## src/rtl/bank_ctrl_sequencer.sv

```systemverilog
// bank_ctrl_sequencer: timed strobe sequencer for one 256x256 eDRAM bank, with periodic refresh and idle sleep.
// Define BANK_CTRL_OPENPAGE_EN for the open-page policy; the default build is closed-page.
module bank_ctrl_sequencer #(
    parameter int T_PRE        = 2,
    parameter int T_RCD        = 2,
    parameter int T_SENSE      = 2,
    parameter int T_WR         = 2,
    parameter int T_WAKE       = 2,
    parameter int REF_INTERVAL = 1024,
    parameter int IDLE_GATE    = 64
) (
    input  logic        clk,
    input  logic        rst_n,
    input  logic        req_valid,
    output logic        req_ready,
    input  logic        req_we,
    input  logic [10:0] req_addr,
    input  logic [31:0] req_wdata,
    output logic        rsp_valid,
    output logic [31:0] rsp_rdata,
    output logic [10:0] bank_addr,
    output logic [31:0] din,
    output logic        precharge_en,
    output logic        row_decode_en,
    output logic        col_decode_en,
    output logic        sense_amp_en,
    output logic        write_driver_en,
    output logic        power_gate_en,
    output logic        rbb_en,
    input  logic [31:0] bank_dout,
    output logic        refresh_overrun
);
    typedef enum logic [3:0] {IDLE, PRE, ACT, RD, WR, REF_PRE, REF_ACT, REF_RST, SLEEP, WAKE} state_t;
    localparam int RW = $clog2(REF_INTERVAL + 1);
    localparam int IW = $clog2(IDLE_GATE + 1);

    state_t        state, state_nx;
    logic [7:0]    cnt, cnt_load;
    logic [RW-1:0] ref_cnt;
    logic [IW-1:0] idle_cnt;
    logic [7:0]    ref_row;
    logic [10:0]   addr_q;
    logic [31:0]   wdata_q;
    logic          we_q, refresh_pending, done, ref_wrap, ref_done, op_done, accept, idle_go;
    logic          hit, open_vld, closing;

    assign done     = cnt == 8'd0;
    assign ref_wrap = ref_cnt == RW'(REF_INTERVAL - 1);
    assign ref_done = state == REF_RST && done;
    assign op_done  = (state == RD || state == WR) && done;
    assign accept   = req_valid && req_ready;
    assign idle_go  = state == IDLE && !req_valid && !refresh_pending && idle_cnt == IW'(IDLE_GATE - 1);

    always_ff @(posedge clk) begin
        if (!rst_n) begin
            state <= IDLE;
            cnt   <= '0;
        end else begin
            state <= state_nx;
            cnt   <= state_nx != state ? cnt_load : cnt - 8'd1;
        end
    end

    // Refresh outranks a waiting request; a hit on the open row skips PRE/ACT.
    always_comb begin
        state_nx = state;
        case (state)
            IDLE:    state_nx = refresh_pending ? REF_PRE :
                                req_valid ? (hit ? (req_we ? WR : RD) : PRE) :
                                idle_go ? (open_vld ? PRE : SLEEP) : IDLE;
            PRE:     state_nx = !done ? PRE : closing ? SLEEP : ACT;
            ACT:     state_nx = !done ? ACT : we_q ? WR : RD;
            RD:      state_nx = done ? IDLE : RD;
            WR:      state_nx = done ? IDLE : WR;
            REF_PRE: state_nx = done ? REF_ACT : REF_PRE;
            REF_ACT: state_nx = done ? REF_RST : REF_ACT;
            REF_RST: state_nx = done ? IDLE : REF_RST;
            SLEEP:   state_nx = (req_valid || refresh_pending) ? WAKE : SLEEP;
            WAKE:    state_nx = done ? IDLE : WAKE;
            default: state_nx = IDLE;
        endcase
    end

    always_comb begin
        cnt_load = 8'd0;
        case (state_nx)
            PRE, REF_PRE: cnt_load = 8'(T_PRE - 1);
            ACT, REF_ACT: cnt_load = 8'(T_RCD - 1);
            RD, REF_RST:  cnt_load = 8'(T_SENSE - 1);
            WR:           cnt_load = 8'(T_WR - 1);
            WAKE:         cnt_load = 8'(T_WAKE - 1);
            default:      cnt_load = 8'd0;
        endcase
    end

    always_comb begin
        req_ready       = state == IDLE && !refresh_pending;
        precharge_en    = state == PRE || state == REF_PRE;
        row_decode_en   = state inside {ACT, RD, WR, REF_ACT, REF_RST} || (state == IDLE && open_vld);
        col_decode_en   = state == RD || state == WR;
        sense_amp_en    = state == RD || state == REF_RST;
        write_driver_en = state == WR;
        power_gate_en   = state == SLEEP;
        rbb_en          = state == SLEEP;
        bank_addr       = state inside {REF_PRE, REF_ACT, REF_RST} ? {ref_row, 3'b000} : addr_q;
        din             = wdata_q;
    end

    always_ff @(posedge clk) begin
        if (!rst_n) begin
            ref_cnt         <= '0;
            idle_cnt        <= '0;
            ref_row         <= '0;
            refresh_pending <= 1'b0;
            refresh_overrun <= 1'b0;
            addr_q          <= '0;
            we_q            <= 1'b0;
            wdata_q         <= '0;
            rsp_valid       <= 1'b0;
            rsp_rdata       <= '0;
        end else begin
            ref_cnt         <= ref_wrap ? '0 : ref_cnt + 1'b1;
            refresh_pending <= ref_wrap || (refresh_pending && !ref_done);
            refresh_overrun <= refresh_overrun || (ref_wrap && refresh_pending);
            idle_cnt        <= (state == IDLE && !req_valid && !refresh_pending) ? idle_cnt + 1'b1 : '0;
            ref_row         <= ref_done ? ref_row + 8'd1 : ref_row;
            if (accept) begin
                addr_q  <= req_addr;
                we_q    <= req_we;
                wdata_q <= req_wdata;
            end
            rsp_valid <= op_done;
            rsp_rdata <= (op_done && state == RD) ? bank_dout : '0;
        end
    end

`ifdef BANK_CTRL_OPENPAGE_EN
    logic [7:0] open_row;
    assign hit = open_vld && req_addr[10:3] == open_row;
    // Any precharge leaving IDLE closes the page; closing marks a PRE that heads into SLEEP.
    always_ff @(posedge clk) begin
        if (!rst_n) begin
            open_vld <= 1'b0;
            open_row <= '0;
            closing  <= 1'b0;
        end else begin
            if (op_done) begin
                open_vld <= 1'b1;
                open_row <= addr_q[10:3];
            end else if (state == IDLE && (state_nx == PRE || state_nx == REF_PRE)) begin
                open_vld <= 1'b0;
            end
            if (state == IDLE) closing <= idle_go;
        end
    end
`else
    assign hit      = 1'b0;
    assign open_vld = 1'b0;
    assign closing  = 1'b0;
`endif
endmodule

```

## config.mk

```make
export PLATFORM = ihp-sg13g2
export DESIGN_NAME = bank_ctrl_sequencer
export DESIGN_NICKNAME = d
export VERILOG_FILES = /design/src/rtl/bank_ctrl_sequencer.sv
export SDC_FILE = /design/constraint.sdc
export NUM_CORES = 1
export LEC_CHECK = 0
export ABC_CLOCK_PERIOD_IN_PS = 1750
export BUFFER_PORTS_ARGS = -buffer_cell sg13g2_buf_2
export CORE_MARGIN = 20
export CORE_UTILIZATION = 46
export CTS_CLUSTER_SIZE = 6
export DETAILED_ROUTE_END_ITERATION = 16
export GPL_TIMING_DRIVEN = 0
export PLACE_DENSITY = 0.73
export SYNTH_ARGS = -nofsm -noshare
export SYNTH_HDL_FRONTEND = slang
export SYNTH_SLANG_ARGS = --single-unit
```

## constraint.sdc

```tcl
create_clock -name clk -period 1.75 [get_ports clk]
set_input_delay 0 -clock clk [delete_from_list [all_inputs] [get_ports clk]]
set_output_delay 0 -clock clk [all_outputs]
set_load 0.005 [all_outputs]
```

## ihp-sg13g2_excerpts/config.mk

```make
# Excerpt of ihp-sg13g2/config.mk
# A value set with ?= is a default, which the design's own settings replace.
export DONT_USE_CELLS += \
sg13g2_lgcp_1 \
sg13g2_sighold \
sg13g2_slgcp_1 \
sg13g2_dfrbp_2
export IO_PLACER_V ?= Metal2
export IO_PLACER_H ?= Metal3
export CORE_MARGIN ?= 17.5
export PLACE_DENSITY ?= 0.65
export MIN_ROUTING_LAYER    ?= Metal2
export MAX_ROUTING_LAYER    ?= Metal5
```

## ihp-sg13g2_excerpts/tech.lef

```lef
# Excerpt of ihp-sg13g2/lef/sg13g2_tech.lef
LAYER Metal1
  TYPE ROUTING ;
  DIRECTION HORIZONTAL ;
  PITCH 0.42 ;
  WIDTH 0.16 ;
END Metal1
LAYER Metal2
  TYPE ROUTING ;
  DIRECTION VERTICAL ;
  PITCH 0.48 ;
  WIDTH 0.20 ;
END Metal2
LAYER Metal3
  TYPE ROUTING ;
  DIRECTION HORIZONTAL ;
  PITCH 0.42 ;
  WIDTH 0.20 ;
END Metal3
LAYER Metal4
  TYPE ROUTING ;
  DIRECTION VERTICAL ;
  PITCH 0.48 ;
  WIDTH 0.20 ;
END Metal4
LAYER Metal5
  TYPE ROUTING ;
  DIRECTION HORIZONTAL ;
  PITCH 0.42 ;
  WIDTH 0.20 ;
END Metal5
# Excerpt of ihp-sg13g2/lef/sg13g2_stdcell.lef
SITE CoreSite
  CLASS CORE ;
  SIZE 0.48 BY 3.78 ;
END CoreSite
```

## ihp-sg13g2_excerpts/setRC.tcl

```tcl
# Excerpt of ihp-sg13g2/setRC.tcl
# kohm/um and pF/um, for estimates until the routed wires are extracted.
set_layer_rc -layer Metal2 -resistance 2.53519E-03 -capacitance 1.69121E-04
set_layer_rc -layer Metal3 -resistance 1.54329E-03 -capacitance 1.82832E-04
set_layer_rc -layer Metal4 -resistance 6.31424E-04 -capacitance 1.66454E-04
set_layer_rc -layer Metal5 -resistance 6.84051E-04 -capacitance 8.57431E-05
set_wire_rc -signal -resistance 2.07259E-03 -capacitance 1.73072E-04
set_wire_rc -clock -resistance 2.48603E-03 -capacitance 1.44812E-04
```

## ihp-sg13g2_excerpts/cells.lib

```liberty
/* An excerpt, not the whole library; the values are those that the flow read. It holds, for a
   selection of cell families, the type with the most instances after synthesis (run 1). Some cells
   of the worst setup path after synthesis (run 1) are included. Some of that path's arcs have their
   delay table, in full. Further tables are examples, with their first few index points only.
   Everything else is left out. */
/* ihp-sg13g2/lib/sg13g2_stdcell_typ_1p20V_25C.lib */
library (sg13g2_stdcell_typ_1p20V_25C) {
  delay_model : table_lookup;
  capacitive_load_unit (1,pf);
  leakage_power_unit : "1pW";
  time_unit : "1ns";
  voltage_unit : "1V";
  nom_temperature : 25;
  nom_voltage : 1.2;
  operating_conditions (sg13g2_stdcell_typ_1p20V_25C) {
    process : 1;
    temperature : 25;
    voltage : 1.2;
  }
  lu_table_template (TIMING_DELAY_7x7ds1) {
    variable_1 : input_net_transition;
    variable_2 : total_output_net_capacitance;
  }
  power_lut_template (passive_POWER_7x1ds1) {
    variable_1 : input_transition_time;
  }
  cell (sg13g2_a21oi_1) {
    area : 9.072;
    cell_leakage_power : 114.477;
    pin (Y) {
      direction : "output";
      function : "!((A1*A2)+B1)";
    }
    pin (A1) {
      direction : "input";
      capacitance : 0.00301392;
    }
    pin (A2) {
      direction : "input";
      capacitance : 0.00304949;
    }
    pin (B1) {
      direction : "input";
      capacitance : 0.00287829;
    }
  }
  cell (sg13g2_buf_4) {
    area : 14.5152;
    pin (X) {
      direction : "output";
      function : "A";
      timing () {
        related_pin : "A";
        timing_sense : positive_unate;
        timing_type : combinational;
        cell_fall (TIMING_DELAY_7x7ds1) {
          index_1 ("0.0186, 0.0966, 0.174, 0.3294, 0.6408, 1.263, 2.5074");
          index_2 ("0.001, 0.0936, 0.156, 0.2592, 0.432, 0.72, 1.2");
          values ( \
            "0.0624446, 0.126646, 0.162059, 0.219971, 0.3164, 0.47678, 0.744084", \
            "0.0998451, 0.165055, 0.200625, 0.258456, 0.354944, 0.515315, 0.782426", \
            "0.124525, 0.191821, 0.227359, 0.285247, 0.381483, 0.541902, 0.809068", \
            "0.159644, 0.231784, 0.267445, 0.325087, 0.421314, 0.581694, 0.848629", \
            "0.206049, 0.287523, 0.324136, 0.381138, 0.476863, 0.636349, 0.903047", \
            "0.260422, 0.356317, 0.393672, 0.451581, 0.546171, 0.704788, 0.970741", \
            "0.316414, 0.433542, 0.476436, 0.536923, 0.632485, 0.792146, 1.05667" \
          );
        }
      }
    }
    pin (A) {
      direction : "input";
      capacitance : 0.00370215;
    }
  }
  cell (sg13g2_dfrbpq_1) {
    area : 48.9888;
    cell_leakage_power : 510.516;
    pin (Q) {
      direction : "output";
      function : "IQ";
      timing () {
        related_pin : "CLK";
        timing_sense : non_unate;
        timing_type : rising_edge;
        cell_fall (TIMING_DELAY_7x7ds1) {
          index_1 ("0.0186, 0.0966, 0.174, 0.3294, 0.6408, 1.263, 2.5074");
          index_2 ("0.001, 0.0234, 0.039, 0.0648, 0.108, 0.18, 0.3");
          values ( \
            "0.154285, 0.209118, 0.243731, 0.300859, 0.396453, 0.555453, 0.820278", \
            "0.191894, 0.246853, 0.281603, 0.338701, 0.434144, 0.593605, 0.857955", \
            "0.217177, 0.272107, 0.306819, 0.363899, 0.459339, 0.618299, 0.883161", \
            "0.253708, 0.308658, 0.343414, 0.400468, 0.495945, 0.654813, 0.919667", \
            "0.304544, 0.359502, 0.394272, 0.451322, 0.546755, 0.705678, 0.97054", \
            "0.373717, 0.428682, 0.463415, 0.520528, 0.615938, 0.774976, 1.03977", \
            "0.460282, 0.51517, 0.549932, 0.607023, 0.702482, 0.861511, 1.12629" \
          );
        }
      }
    }
    pin (CLK) {
      direction : "input";
      capacitance : 0.00276968;
      internal_power () {
        rise_power (passive_POWER_7x1ds1) {
          index_1 ("0.0186, 0.0966");
          values ( \
            "0.0110468, 0.0106605" \
          );
        }
      }
    }
    pin (D) {
      direction : "input";
      capacitance : 0.00141962;
    }
    pin (RESET_B) {
      direction : "input";
      capacitance : 0.00508666;
    }
    ff (IQ,IQN) {
      clear : "RESET_B'";
      clocked_on : "CLK";
      next_state : "D";
    }
  }
  cell (sg13g2_nand2_1) {
    area : 7.2576;
    cell_leakage_power : 81.2456;
    pin (Y) {
      direction : "output";
      function : "!(A*B)";
    }
    pin (A) {
      direction : "input";
      capacitance : 0.00288593;
    }
    pin (B) {
      direction : "input";
      capacitance : 0.00297812;
    }
  }
  cell (sg13g2_nor2_1) {
    area : 7.2576;
    cell_leakage_power : 82.9235;
    pin (Y) {
      direction : "output";
      function : "!(A+B)";
    }
    pin (A) {
      direction : "input";
      capacitance : 0.00304068;
    }
    pin (B) {
      direction : "input";
      capacitance : 0.00291906;
    }
  }
  cell (sg13g2_nor2_2) {
    area : 10.8864;
    pin (Y) {
      direction : "output";
      function : "!(A+B)";
      timing () {
        related_pin : "A";
        timing_sense : negative_unate;
        timing_type : combinational;
        cell_rise (TIMING_DELAY_7x7ds1) {
          index_1 ("0.0186, 0.0966, 0.174, 0.3294, 0.6408, 1.263, 2.5074");
          index_2 ("0.001, 0.0234, 0.039, 0.0648, 0.108, 0.18, 0.3");
          values ( \
            "0.0393946, 0.106203, 0.15156, 0.226241, 0.351065, 0.55913, 0.905332", \
            "0.0627281, 0.136898, 0.183051, 0.258155, 0.383367, 0.591488, 0.938075", \
            "0.0745904, 0.16073, 0.209575, 0.286174, 0.411712, 0.620061, 0.966714", \
            "0.0886413, 0.198483, 0.254663, 0.338018, 0.468399, 0.678387, 1.02547", \
            "0.103554, 0.253653, 0.325128, 0.424193, 0.570256, 0.792368, 1.14477", \
            "0.12346, 0.326083, 0.422011, 0.551189, 0.728166, 0.984079, 1.36435", \
            "0.151259, 0.4223, 0.551574, 0.725507, 0.961217, 1.27751, 1.72753" \
          );
        }
      }
    }
    pin (A) {
      direction : "input";
      capacitance : 0.00580332;
    }
    pin (B) {
      direction : "input";
      capacitance : 0.00560432;
    }
  }
}
```

### Cells and area after synthesis (run 1), for the excerpt's cell types

Instances and area:

| library cell | count | area (µm²) |
|---|---|---|
| dfrbpq_1 | 117 | 5731.7 |
| nand2_1 | 57 | 413.7 |
| a21oi_1 | 50 | 453.6 |
| nor2_1 | 47 | 341.1 |
| buf_4 | 7 | 101.6 |
| nor2_2 | 1 | 10.9 |
| types not in the excerpt (26) | 250 | 2766.9 |
| all cells | 529 | 9819.5 |

### Slew, load and delay along the worst setup path after synthesis (run 1)

No wires, ideal clock.

| start of the path | value |
|---|---|
| kind | register to register |
| launch clock arrival | 0.0000 ns |

Arc by arc:

| library cell | arc | edge in and out | slew at the input (ns) | output load (pF) | arc delay (ns) | output arrival (ns) |
|---|---|---|---|---|---|---|
| dfrbpq_1 | CLK to Q | rise to fall | 0.0000 | 0.0084 | 0.1635 | 0.1635 |
| buf_8 | A to X | fall to fall | 0.0358 | 0.0205 | 0.0781 | 0.2416 |
| or4_1 | A to X | fall to fall | 0.0239 | 0.0036 | 0.1980 | 0.4396 |
| buf_4 | A to X | fall to fall | 0.0439 | 0.0342 | 0.0977 | 0.5372 |
| nor2_2 | A to Y | fall to rise | 0.0412 | 0.0264 | 0.1239 | 0.6611 |
| nand2b_1 | A_N to Y | rise to rise | 0.1270 | 0.0051 | 0.1057 | 0.7668 |
| and4_1 | C to X | rise to rise | 0.0424 | 0.0087 | 0.1730 | 0.9398 |
| buf_8 | A to X | rise to rise | 0.0606 | 0.0387 | 0.0911 | 1.0309 |
| mux2_1 | S to X | rise to fall | 0.0343 | 0.0014 | 0.1466 | 1.1775 |

| end of the path | value |
|---|---|
| arrival time | 1.1775 ns |
| required time | 1.6283 ns |
| path slack | 0.4508 ns |

==> results of run 1 <==
==> registers in the layout (all words and copies together), names as in the netlist <==
name             count
din                 32
rsp_rdata           32
addr_q              11
ref_cnt             11
cnt                  8
ref_row              8
idle_cnt             7
state                4
refresh_overrun      1
refresh_pending      1
rsp_valid            1
we_q                 1
==> cells in the mapped netlist, types with 6 or more instances <==
cell type / instances / area, um2
sg13g2_inv_1: 6 / 32.66
sg13g2_nand2_1: 57 / 413.7
sg13g2_xnor2_1: 11 / 159.7
sg13g2_a21oi_1: 50 / 453.6
sg13g2_nor3_1: 6 / 54.43
sg13g2_o21ai_1: 7 / 63.50
sg13g2_dfrbpq_1: 117 / 5732
sg13g2_nor2_1: 47 / 341.1
sg13g2_buf_4: 7 / 101.6
sg13g2_xor2_1: 17 / 246.8
sg13g2_and4_1: 11 / 159.7
sg13g2_buf_1: 24 / 174.2
sg13g2_nand4_1: 8 / 87.09
sg13g2_mux2_1: 15 / 272.2
sg13g2_nand3_1: 50 / 453.6
sg13g2_and2_1: 36 / 326.6
sg13g2_buf_2: 10 / 90.72
sg13g2_and3_1: 9 / 114.3
==> report_power, final <==
| part | switching [uW] | internal, uW | total [uW] |
|---|---|---|---|
| sequential | 97.8 | 3960 | 4060 |
| combinational | 836 | 744 | 1580 |
| clock | 1080 | 2720 | 3800 |
| total | 2010 | 7430 | 9440 |
==> layout make-up <==
cell class	count	share of cell area
repair buffers	277	0.1994
tie cells	117	0.05561
inverters	6	0.002139
flip-flops and latches	117	0.3754
clock inverters	11	0.003921
clock buffers	49	0.09850
plain buffers	46	0.03173
multi-input cells	359	0.2334
==> path summary, 6_finish.rpt <==
path,to,depth (start not counted),from,slack [ps]
worst min-delay path,rsp_rdata[13]$_SDFF_PN0_,3,bank_dout[13],180
worst max register to register,rsp_rdata[9]$_SDFF_PN0_,9,cnt[0]$_SDFF_PN0_,100
worst max-delay path,rsp_rdata[9]$_SDFF_PN0_,9,cnt[0]$_SDFF_PN0_,100
worst min register to register,addr_q[2]$_SDFFE_PN0P_,2,addr_q[2]$_SDFFE_PN0P_,290
==> stage by stage <==
stage            util  power [uW]  std cells  worst slack [ps]
2_1_floorplan       -        4973        645             450.8
3_3_place_gp   0.5949        5387        808             331.6
3_5_place_dp   0.6070        5512        842             55.32
4_1_cts        0.7476        9443        982             1.294
5_1_grt        0.7482        9791        982             8.831
6_report       0.7482        9441        982             96.08
==> kinds of logic after synthesis <==
logic type	share of synthesized area
buffers and inverters	0.05266
other	0.0007391
DFF	0.5837
xor gates and xnor gates	0.04139
muxes	0.02772
AOI/OAI and AO/OA	0.06245
and+or+nand+nor	0.2313
==> layout by cell type, fill, tap and decap left out, types with 15 or more instances in the layout <==
master / synthesis / layout
sg13g2_a21oi_1: 50 / 50
sg13g2_dlygate4sd3_1: 0 / 80
sg13g2_tiehi: 1 / 117
sg13g2_and2_1: 36 / 36
sg13g2_buf_1: 24 / 54
sg13g2_xor2_1: 17 / 17
sg13g2_buf_16: 0 / 16
sg13g2_buf_8: 5 / 38
sg13g2_nand3_1: 50 / 50
sg13g2_dfrbpq_1: 117 / 117
sg13g2_nand2_1: 57 / 57
sg13g2_inv_1: 6 / 17
sg13g2_nor2_1: 47 / 47
sg13g2_buf_2: 10 / 176
sg13g2_mux2_1: 15 / 15
==> critical path: stages (launching register included) <==
cell and delay (ps):
sg13g2_dfrbpq_1 180, sg13g2_buf_8 80, sg13g2_or4_1 210, sg13g2_buf_4 110, sg13g2_nor4_1 180, sg13g2_and4_1 200
sg13g2_buf_2 140, sg13g2_buf_8 100, sg13g2_buf_1 160, sg13g2_and2_1 150
==> per-layer routing <==
layer	GRT usage	wire, um	share of wire
Metal3	0.1426	10460	0.41
Metal2	0.2672	14160	0.55
Metal4	0.0003918	975	0.038
Metal5	0	0	0
==> repair_timing <==
| item | in CTS | in global routing |
|---|---|---|
| setup endpoints to repair | 0 | 34 |
| endpoints found under the hold margin | 83 | 0 |
| resized for setup | 0 | 5 |
| hold buffers | 80 | 0 |
==> run_summary.xml, run 1 <==
<?xml version="1.0" encoding="UTF-8"?>
<metrics>
  <group name="detailed_routing">
    <metric name="routed_vias" unit="">5247</metric>
    <metric name="vias_per_cell" unit="">5.343</metric>
    <metric name="postRouteAntennaNets" unit="">0</metric>
    <metric name="remaining_drc_errors" unit="">0</metric>
    <metric name="routed_wire_length_per_instance" unit="um">26.07</metric>
    <metric name="detail_route.first_pass.iterations" unit="">4</metric>
    <metric name="detailedRoute.firstIterationViolations" unit="">308</metric>
    <metric name="postRouteWirelength" unit="mm">25.60</metric>
  </group>
  <group name="sta">
    <metric name="worstMarginPinSlew" unit="ps">338.1</metric>
    <metric name="max_fanout_violation_count" unit="">1</metric>
    <metric name="fin_skew" unit="ps">5.346</metric>
    <metric name="layout_min_cycle_time" unit="ps">1654</metric>
    <metric name="timing.fmax" unit="GHz">0.6046</metric>
    <metric name="post-route-period-util" unit="">0.9451</metric>
    <metric name="rsz_0062_raised_after_global_routing" unit="">false</metric>
    <metric name="setup_tns" unit="ps">0</metric>
    <metric name="finalHoldViolations" unit="">0</metric>
    <metric name="report.final.setup_viol" unit="">0</metric>
    <metric name="worst_slew_margin_rel" unit="">0.8651</metric>
    <metric name="final_max_slew_viol_count" unit="">0</metric>
    <metric name="hold-worst-slack" unit="ps">175.1</metric>
  </group>
  <group name="pwr">
    <metric name="power-per-cell-area" unit="nW/um2">618.3</metric>
    <metric name="static-leakage-power" unit="uW">0.4645</metric>
    <metric name="power.ir.vdd_worst" unit="mV">12.87</metric>
  </group>
  <group name="global_route">
    <metric name="via_count_of_the_first_global_routing_pass" unit="">5371</metric>
    <metric name="maximum_number_of_pins_on_one_net_before_global_route_repair" unit="">17</metric>
    <metric name="track_usage" unit="">0.09901</metric>
    <metric name="grt_antenna_before_repair" unit="">0</metric>
    <metric name="grt_pass1_wl" unit="mm">38.43</metric>
    <metric name="grt.overflow.total" unit="">0</metric>
  </group>
  <group name="floorplanning">
    <metric name="fp.dieH" unit="um">186.1</metric>
    <metric name="n_tap_cell" unit="">0</metric>
    <metric name="initial_core_util" unit="">0.4812</metric>
    <metric name="design.die.area" unit="um2">34640</metric>
    <metric name="die-width" unit="um">186.1</metric>
    <metric name="core_area" unit="um2">20410</metric>
    <metric name="placementRows" unit="">37</metric>
    <metric name="pin_count" unit="">164</metric>
  </group>
  <group name="final_layout">
    <metric name="antenna_diode_count" unit="">0</metric>
    <metric name="nets" unit="">1052</metric>
    <metric name="area.growth.synth_to_final" unit="%">55.51</metric>
    <metric name="final-seq-area" unit="um2">5732</metric>
    <metric name="final_layout_size_suffix_gt1_frac" unit="">0.2454</metric>
    <metric name="combined_area_of_the_multi_input_logic_cells" unit="um2">3563</metric>
    <metric name="fillers" unit="">807</metric>
    <metric name="stdcell_area" unit="um2">15270</metric>
  </group>
  <group name="logic_synthesis">
    <metric name="synth-seq-cells" unit="">117</metric>
    <metric name="synthesis.area_per_instance" unit="um2">18.56</metric>
    <metric name="yosys_warnings" unit="">1</metric>
    <metric name="synthesized_instance_count" unit="">529</metric>
    <metric name="ys_seq_area_frac" unit="">0.5837</metric>
    <metric name="mappedNetlistArea" unit="um2">9820</metric>
    <metric name="ys_dominant_reg_cell" unit="">sg13g2_dfrbpq_1</metric>
    <metric name="ys_types" unit="">32</metric>
  </group>
  <group name="place">
    <metric name="postPlaceCellArea" unit="um2">12390</metric>
    <metric name="place.detailed.hpwl" unit="mm">17.03</metric>
    <metric name="finalWeightedCongestion" unit="">0.5782</metric>
    <metric name="port_buffers" unit="">163</metric>
  </group>
  <group name="outcome">
    <metric name="run_status" unit="">finished, violations left</metric>
    <metric name="violations" unit="">fanout limit</metric>
  </group>
  <group name="cts">
    <metric name="clock_tree.htree_level_count" unit="">5</metric>
    <metric name="ctsRootBufferMaster" unit="">sg13g2_buf_8</metric>
    <metric name="worstSkewPairLatency" unit="ps">360</metric>
    <metric name="clock_tree_from_tritoncts" unit="">built</metric>
    <metric name="clk_transition_reported_paths" unit="ps">20</metric>
    <metric name="clock_path_buffers" unit="">3</metric>
    <metric name="clkSinkCount" unit="">117</metric>
    <metric name="cts.repair_timing.setup_buffer_count" unit="">0</metric>
    <metric name="cts-buffers-inserted" unit="">49</metric>
  </group>
  <group name="setup_path">
    <metric name="setup.worst_path.end_class" unit="">flop</metric>
    <metric name="worstPathArrival" unit="ps">1880</metric>
    <metric name="worst_ep_required_time" unit="ps">1980</metric>
    <metric name="setup.worst_path.start_class" unit="">flop</metric>
    <metric name="timing_worst_setup_path_type" unit="">reg2reg</metric>
    <metric name="crit_path_max_fanout" unit="">8</metric>
  </group>
  <group name="worst_hold_path">
    <metric name="holdCritPathClass" unit="">in2reg</metric>
  </group>
  <group name="flow_run">
    <metric name="max_cap_viol_count" unit="">0</metric>
  </group>
</metrics>
Note: power is estimated with default switching activity, not from simulation.
==> run 2, diff against run 1 <==
--- a/config.mk
+++ b/config.mk
@@ -12,7 +12,7 @@
 export CTS_CLUSTER_SIZE = 6
 export DETAILED_ROUTE_END_ITERATION = 16
 export GPL_TIMING_DRIVEN = 0
-export PLACE_DENSITY = 0.73
+export PLACE_DENSITY = 0.8
 export SYNTH_ARGS = -nofsm -noshare
 export SYNTH_HDL_FRONTEND = slang
 export SYNTH_SLANG_ARGS = --single-unit
==> run 2 against run 1 <==
Effect of this change:
- global-route usage rose by 0.38 points
- die area did not move
- routed wire length rose by 5.5%
- design area rose by 0.26%
- the flow still finishes with violations (fanout limit)
- final cell count rose by 0.20%
- highest routed layer is now Metal5
- clock-buffer cell count did not move
- worst hold slack got worse by 8.5 ps
- fmax fell by 2.1%
- core utilization rose by 0.20 points
- sequential share of layout area fell by 0.098 points
==> run_summary.xml, run 2 (same netlist as run 1, synthesis figures left out) <==
<?xml version="1.0" encoding="UTF-8"?>
<metrics>
  <group name="pwr">
    <metric name="power.ir.vdd_worst" unit="mV">9.238</metric>
    <metric name="power-per-cell-area" unit="nW/um2">622.8</metric>
    <metric name="static-leakage-power" unit="uW">0.4725</metric>
  </group>
  <group name="final_layout">
    <metric name="finish.cell_count_without_fillers" unit="">984</metric>
    <metric name="fillers" unit="">774</metric>
    <metric name="nets" unit="">1054</metric>
    <metric name="combined_area_of_the_multi_input_logic_cells" unit="um2">3571</metric>
    <metric name="antenna_diode_count" unit="">0</metric>
    <metric name="area.growth.synth_to_final" unit="%">55.91</metric>
    <metric name="final-seq-area" unit="um2">5732</metric>
    <metric name="stdcell_area" unit="um2">15310</metric>
    <metric name="final_layout_size_suffix_gt1_frac" unit="">0.2459</metric>
    <metric name="final_cell_mix" unit="">sg13g2_buf_2 (176), sg13g2_dfrbpq_1 (117), sg13g2_tiehi (117), sg13g2_dlygate4sd3_1 (82), sg13g2_nand2_1 (57)</metric>
    <metric name="most_frequent_standard_cell_in_the_layout_excluding_fill_and_tap_cells" unit="">sg13g2_buf_2</metric>
  </group>
  <group name="sta">
    <metric name="timing.fmax" unit="GHz">0.5919</metric>
    <metric name="report.final.setup_viol" unit="">0</metric>
    <metric name="fin_skew" unit="ps">10.92</metric>
    <metric name="max_fanout_violation_count" unit="">1</metric>
    <metric name="worst_slew_margin_rel" unit="">0.8618</metric>
    <metric name="post-route-period-util" unit="">0.9655</metric>
    <metric name="final_max_slew_viol_count" unit="">0</metric>
    <metric name="finalHoldViolations" unit="">0</metric>
    <metric name="worstMarginPinSlew" unit="ps">346.5</metric>
    <metric name="layout_min_cycle_time" unit="ps">1690</metric>
  </group>
  <group name="outcome">
    <metric name="violations" unit="">fanout limit</metric>
    <metric name="run_status" unit="">finished, violations left</metric>
  </group>
  <group name="floorplanning">
    <metric name="n_tap_cell" unit="">0</metric>
    <metric name="placementRows" unit="">37</metric>
    <metric name="pin_count" unit="">164</metric>
    <metric name="die-width" unit="um">186.1</metric>
    <metric name="design.die.area" unit="um2">34640</metric>
    <metric name="fp.dieH" unit="um">186.1</metric>
    <metric name="core_area" unit="um2">20410</metric>
    <metric name="initial_core_util" unit="">0.4812</metric>
  </group>
  <group name="cts">
    <metric name="ctsRootBufferMaster" unit="">sg13g2_buf_8</metric>
    <metric name="clock_path_buffers" unit="">3</metric>
    <metric name="cts.repair_timing.setup_buffer_count" unit="">0</metric>
    <metric name="clk_transition_reported_paths" unit="ps">30</metric>
    <metric name="worstSkewPairLatency" unit="ps">370</metric>
    <metric name="clkSinkCount" unit="">117</metric>
    <metric name="clock_tree_from_tritoncts" unit="">built</metric>
    <metric name="clock_tree.htree_level_count" unit="">5</metric>
    <metric name="cts-buffers-inserted" unit="">49</metric>
  </group>
  <group name="global_route">
    <metric name="track_usage" unit="">0.1028</metric>
    <metric name="via_count_of_the_first_global_routing_pass" unit="">5367</metric>
    <metric name="maximum_number_of_pins_on_one_net_before_global_route_repair" unit="">17</metric>
    <metric name="grt_antenna_before_repair" unit="">0</metric>
    <metric name="grt_pass1_wl" unit="mm">39.63</metric>
    <metric name="grt.overflow.total" unit="">0</metric>
  </group>
  <group name="place">
    <metric name="postPlaceCellArea" unit="um2">12390</metric>
    <metric name="place.detailed.hpwl" unit="mm">17.30</metric>
    <metric name="finalWeightedCongestion" unit="">0.5809</metric>
    <metric name="number_of_cells_in_the_design_after_placement" unit="">842</metric>
    <metric name="port_buffers" unit="">163</metric>
  </group>
  <group name="detailed_routing">
    <metric name="routed_wire_length_per_instance" unit="um">27.44</metric>
    <metric name="detail_route.first_pass.iterations" unit="">4</metric>
    <metric name="remaining_drc_errors" unit="">0</metric>
    <metric name="vias_per_cell" unit="">5.472</metric>
    <metric name="routed_vias" unit="">5384</metric>
    <metric name="postRouteWirelength" unit="mm">27.00</metric>
    <metric name="metal4_routed_length" unit="mm">1.433</metric>
    <metric name="detailedRoute.firstIterationViolations" unit="">469</metric>
    <metric name="postRouteAntennaNets" unit="">0</metric>
    <metric name="wl_metal2" unit="mm">15.08</metric>
    <metric name="metal3WireLength" unit="mm">10.46</metric>
  </group>
  <group name="setup_path">
    <metric name="critical_path_max_stage_delay" unit="ps">200</metric>
    <metric name="setup.worst_path.end_class" unit="">primary output</metric>
    <metric name="worst_ep_required_time" unit="ps">1750</metric>
    <metric name="timing.critical_path.slowest_stage_cell" unit="">sg13g2_mux2_1</metric>
    <metric name="worstPathArrival" unit="ps">1690</metric>
    <metric name="crit_path_max_fanout" unit="">8</metric>
    <metric name="path_depth" unit="">9</metric>
    <metric name="timing.critical_path.max_delay_family" unit="">buffers and inverters</metric>
    <metric name="cp_cell_sequence" unit="">buf_4, buf_4, buf_1, nor2_1, nor2_1, buf_2, buf_4, mux2_1, buf_2</metric>
    <metric name="worst_r2r_path_depth" unit="">9</metric>
    <metric name="setup.worst_path.start_class" unit="">flop</metric>
    <metric name="timing.critical_path.mode_cell" unit="">sg13g2_buf_4</metric>
    <metric name="timing_worst_setup_path_type" unit="">reg2out</metric>
    <metric name="setup.reg_to_reg.worst_slack" unit="ps">90</metric>
    <metric name="critical_path_buf_inv_count" unit="">6</metric>
  </group>
  <group name="worst_hold_path">
    <metric name="timing.hold.worst_path_depth" unit="">3</metric>
    <metric name="holdCritPathClass" unit="">in2reg</metric>
  </group>
  <group name="flow_run">
    <metric name="max_cap_viol_count" unit="">0</metric>
  </group>
</metrics>
[run 2: cell count changes in the layout (fill, tap and decap cells not counted)]
| cell | previous run | this run |
|---|---|---|
| sg13g2_nor3_1 | 6 | 5 |
| sg13g2_dlygate4sd3_1 | 80 | 82 |
| sg13g2_nor3_2 | 0 | 1 |
[run 2: timing repair]
item / in CTS / in global routing
resized for setup: 2 / 4
endpoints found under the hold margin: 82 / 0
hold buffers: 82 / 0
pin swaps: 0 / 0
endpoints found under the setup margin: 8 / 11
gates cloned: 0 / 0
[run 2: report_power, final]
group / total [uW] / switching, uW / internal, uW
Combinational: 1610 / 860 / 751
Sequential: 4070 / 104 / 3960
Clock: 3860 / 1130 / 2720
[run 2: layout make-up]
| type | instances | share of cell area |
|---|---|---|
| tie | 117 | 0.05546 |
| timing repair buffer | 279 | 0.2009 |
| buffer | 46 | 0.03176 |
| sequential | 117 | 0.3744 |
| clock buffer | 49 | 0.09825 |
| inverter | 6 | 0.002133 |
| clock inverter | 11 | 0.003911 |
| multi-input combinational | 359 | 0.2332 |
[run 2: layer usage]
layer | part of all wire | track usage | up-vias
Metal1 | - | - | 2667
Metal2 | 0.56 | 0.2855 | 2464
Metal3 | 0.39 | 0.1396 | 249
Metal4 | 0.053 | 0.003135 | 4
Metal5 | 0.00089 | 0 | -
[run 2: worst paths after layout]
check | end | start
worst max-delay path | bank_addr[4] | state[1]$_SDFF_PN0_
worst min-delay path | rsp_rdata[14]$_SDFF_PN0_ | bank_dout[14]
worst max register to register | rsp_rdata[4]$_SDFF_PN0_ | cnt[0]$_SDFF_PN0_
worst min register to register | refresh_overrun$_SDFF_PN0_ | refresh_overrun$_SDFF_PN0_
[run 2: metrics by stage]
stage          TNS (ps)    util  hold slack (ps)  worst slack [ps]  total power, uW
3_5_place_dp          0  0.6070            152.3             67.65             5509
2_1_floorplan         0       -            86.54             450.8             4973
5_1_grt          -25.21  0.7502            147.6            -25.21             9844
3_3_place_gp          0  0.5949            151.6             335.7             5364
6_report              0  0.7502            166.6             60.43             9536
4_1_cts               0  0.7494            142.5             34.65             9457
[run 2: tightest hold or removal path, cell delays in order]
cell,delay (ps)
sg13g2_dlygate4sd3_1,360
sg13g2_buf_2,70
sg13g2_and2_1,60
==> run 3, diff against run 2 <==
--- a/config.mk
+++ b/config.mk
@@ -5,11 +5,12 @@
 export SDC_FILE = /design/constraint.sdc
 export NUM_CORES = 1
 export LEC_CHECK = 0
-export ABC_CLOCK_PERIOD_IN_PS = 1750
+export ABC_CLOCK_PERIOD_IN_PS = 2000
 export BUFFER_PORTS_ARGS = -buffer_cell sg13g2_buf_2
 export CORE_MARGIN = 20
 export CORE_UTILIZATION = 46
-export CTS_CLUSTER_SIZE = 6
+export CTS_CLUSTER_DIAMETER = 40
+export CTS_CLUSTER_SIZE = 4
 export DETAILED_ROUTE_END_ITERATION = 16
 export GPL_TIMING_DRIVEN = 0
 export PLACE_DENSITY = 0.8
==> constraint.sdc (replaced) <==
create_clock -name clk -period 2 [get_ports clk]
set_input_delay 0 -clock clk [delete_from_list [all_inputs] [get_ports clk]]
set_output_delay 0 -clock clk [all_outputs]
set_load 0.005 [all_outputs]
==> run 3 against run 2 <==
Effect of this change:
- global-route usage about the same
- the flow still finishes with violations (fanout limit)
- core utilization shrank 0.098 points
- critical path depth unchanged
- die area did not move
- total power is 13% lower
==> run_summary.xml, run 3 (same netlist as run 1, synthesis figures left out) <==
<?xml version="1.0" encoding="UTF-8"?>
<metrics>
  <group name="final_layout">
    <metric name="finish.cell_count_without_fillers" unit="">984</metric>
    <metric name="area.growth.synth_to_final" unit="%">55.71</metric>
    <metric name="antenna_diode_count" unit="">0</metric>
    <metric name="nets" unit="">1054</metric>
    <metric name="finish.utilization" unit="">0.7492</metric>
    <metric name="final_cell_mix" unit="">sg13g2_buf_2 (173), sg13g2_dfrbpq_1 (117), sg13g2_tiehi (117), sg13g2_dlygate4sd3_1 (82), sg13g2_buf_1 (58)</metric>
    <metric name="final_layout_size_suffix_gt1_frac" unit="">0.2409</metric>
    <metric name="most_frequent_standard_cell_in_the_layout_excluding_fill_and_tap_cells" unit="">sg13g2_buf_2</metric>
  </group>
  <group name="setup_path">
    <metric name="setup.worst_path.end_class" unit="">primary output</metric>
    <metric name="timing.critical_path.max_delay_family" unit="">buffers and inverters</metric>
    <metric name="critical_path_max_stage_delay" unit="ps">240</metric>
    <metric name="crit_path_max_fanout" unit="">8</metric>
    <metric name="timing_worst_setup_path_type" unit="">reg2out</metric>
    <metric name="setup.worst_path.start_class" unit="">flop</metric>
    <metric name="critical_path_buf_inv_count" unit="">6</metric>
    <metric name="worstPathArrival" unit="ps">1810</metric>
    <metric name="timing.critical_path.mode_cell" unit="">sg13g2_buf_1</metric>
    <metric name="cp_cell_sequence" unit="">buf_4, buf_4, buf_1, nor2_1, nor2_1, buf_1, buf_1, mux2_1, buf_2</metric>
    <metric name="worst_ep_required_time" unit="ps">2000</metric>
    <metric name="timing.critical_path.slowest_stage_cell" unit="">sg13g2_buf_1</metric>
  </group>
  <group name="place">
    <metric name="finalWeightedCongestion" unit="">0.5809</metric>
    <metric name="port_buffers" unit="">163</metric>
    <metric name="place.detailed.hpwl" unit="mm">17.30</metric>
    <metric name="pre_cts_ws" unit="ps">317.6</metric>
    <metric name="number_of_cells_in_the_design_after_placement" unit="">842</metric>
  </group>
  <group name="sta">
    <metric name="layout_min_cycle_time" unit="ps">1811</metric>
    <metric name="finalHoldViolations" unit="">0</metric>
    <metric name="rsz_0062_raised_after_global_routing" unit="">false</metric>
    <metric name="worst_slew_margin_rel" unit="">0.8619</metric>
    <metric name="final_max_slew_viol_count" unit="">0</metric>
    <metric name="postLayoutSetupSlackWorst" unit="ps">188.6</metric>
    <metric name="worstMarginPinSlew" unit="ps">346.4</metric>
    <metric name="timing.fmax" unit="GHz">0.5521</metric>
    <metric name="setup_tns" unit="ps">0</metric>
    <metric name="post-route-period-util" unit="">0.9057</metric>
    <metric name="max_fanout_violation_count" unit="">1</metric>
    <metric name="report.final.setup_viol" unit="">0</metric>
    <metric name="fin_skew" unit="ps">10.46</metric>
  </group>
  <group name="cts">
    <metric name="cts-buffers-inserted" unit="">49</metric>
    <metric name="ctsRootBufferMaster" unit="">sg13g2_buf_8</metric>
    <metric name="clock_path_buffers" unit="">3</metric>
    <metric name="clkSinkCount" unit="">117</metric>
    <metric name="clk_transition_reported_paths" unit="ps">30</metric>
    <metric name="clock_tree.htree_level_count" unit="">5</metric>
    <metric name="cts.repair_timing.setup_buffer_count" unit="">0</metric>
    <metric name="clock_tree_from_tritoncts" unit="">built</metric>
    <metric name="worstSkewPairLatency" unit="ps">370</metric>
    <metric name="cts_resized" unit="">0</metric>
    <metric name="ctsHoldBuffers" unit="">82</metric>
  </group>
  <group name="detailed_routing">
    <metric name="postRouteWirelength" unit="mm">26.74</metric>
    <metric name="metal4_routed_length" unit="mm">1.290</metric>
    <metric name="vias_per_cell" unit="">5.441</metric>
    <metric name="routed_vias" unit="">5354</metric>
    <metric name="metal3WireLength" unit="mm">10.41</metric>
    <metric name="remaining_drc_errors" unit="">0</metric>
    <metric name="wl_metal2" unit="mm">15.03</metric>
    <metric name="detail_route.first_pass.iterations" unit="">5</metric>
    <metric name="routed_wire_length_per_instance" unit="um">27.17</metric>
    <metric name="detailedRoute.firstIterationViolations" unit="">480</metric>
    <metric name="postRouteAntennaNets" unit="">0</metric>
  </group>
  <group name="pwr">
    <metric name="power.share.switching" unit="">0.2187</metric>
    <metric name="p_int" unit="uW">6502</metric>
    <metric name="share_clk_of_total_power" unit="">0.404</metric>
    <metric name="seq_power_share" unit="">0.428</metric>
    <metric name="power.ir.vdd_worst" unit="mV">8.453</metric>
    <metric name="power-per-cell-area" unit="nW/um2">544.3</metric>
    <metric name="combPwrFrac" unit="">0.168</metric>
    <metric name="static-leakage-power" unit="uW">0.4731</metric>
    <metric name="switchingPower" unit="uW">1820</metric>
  </group>
  <group name="global_route">
    <metric name="track_usage" unit="">0.1024</metric>
    <metric name="grt_pass1_wl" unit="mm">39.46</metric>
    <metric name="grt.overflow.total" unit="">0</metric>
    <metric name="maximum_number_of_pins_on_one_net_before_global_route_repair" unit="">17</metric>
    <metric name="grt_antenna_before_repair" unit="">0</metric>
    <metric name="via_count_of_the_first_global_routing_pass" unit="">5340</metric>
  </group>
  <group name="floorplanning">
    <metric name="die-width" unit="um">186.1</metric>
    <metric name="fp.dieH" unit="um">186.1</metric>
    <metric name="n_tap_cell" unit="">0</metric>
    <metric name="placementRows" unit="">37</metric>
    <metric name="pin_count" unit="">164</metric>
    <metric name="core_area" unit="um2">20410</metric>
    <metric name="design.die.area" unit="um2">34640</metric>
    <metric name="initial_core_util" unit="">0.4812</metric>
  </group>
  <group name="worst_hold_path">
    <metric name="holdCritPathClass" unit="">in2reg</metric>
  </group>
  <group name="flow_run">
    <metric name="max_cap_viol_count" unit="">0</metric>
  </group>
  <group name="outcome">
    <metric name="run_status" unit="">finished, violations left</metric>
    <metric name="violations" unit="">fanout limit</metric>
  </group>
</metrics>
## run 3: cell types whose count changed in the layout (fill, tap and decap cells not counted)
cell,change
sg13g2_nor3_2,-1
sg13g2_buf_2,-3
sg13g2_buf_1,+4
sg13g2_buf_4,-1
sg13g2_nor3_1,+1
## run 3: path summary, 6_finish.rpt
check                      startpoint                       end  slack [ps]  depth (start not counted)
setup / recovery  state[1]$_SDFF_PN0_              bank_addr[3]         190                          9
hold reg to reg   din[3]$_SDFFE_PN0P_       din[3]$_SDFFE_PN0P_         300                          2
setup reg to reg  state[1]$_SDFF_PN0_      din[21]$_SDFFE_PN0P_         200                          9
hold / removal          bank_dout[14]  rsp_rdata[14]$_SDFF_PN0_         170                          3
## run 3: cell type report
cell class,count,area [um2]
sequential,117,5732
fill,776,5118
multi-input combinational,359,3563
timing repair buffer,279,3065
clock buffer,49,1504
tie,117,849.1
buffer,46,484.4
clock inverter,11,59.88
inverter,6,32.66
## run 3: power groups by stage
stage | Clock (uW) | Sequential [uW] | Combinational [uW]
floorplan | 0 | 3560 | 792
global placement | 0 | 3570 | 1120
detailed placement | 0 | 3580 | 1240
CTS | 3360 | 3560 | 1360
global route | 3530 | 3570 | 1500
finish | 3370 | 3560 | 1400
## run 3: metrics by stage
stage | hold slack [ps] | total power, uW | area [um2]
global route | 149.4 | 8598 | 15290
detailed placement | 152.3 | 4821 | 12390
floorplan | 86.54 | 4351 | 10660
CTS | 142.5 | 8272 | 15290
finish | 167.8 | 8322 | 15290
global placement | 151.6 | 4693 | 12140
## run 3: worst min-delay path: stages
cell and delay [ps]:
sg13g2_dlygate4sd3_1 360, sg13g2_buf_2 70, sg13g2_and2_1 60
## run 3: metal layers
metal	part of all wire	GRT usage
Metal4	0.048	0.003788
Metal2	0.56	0.2836
Metal5	0.00011	0
Metal3	0.39	0.1391
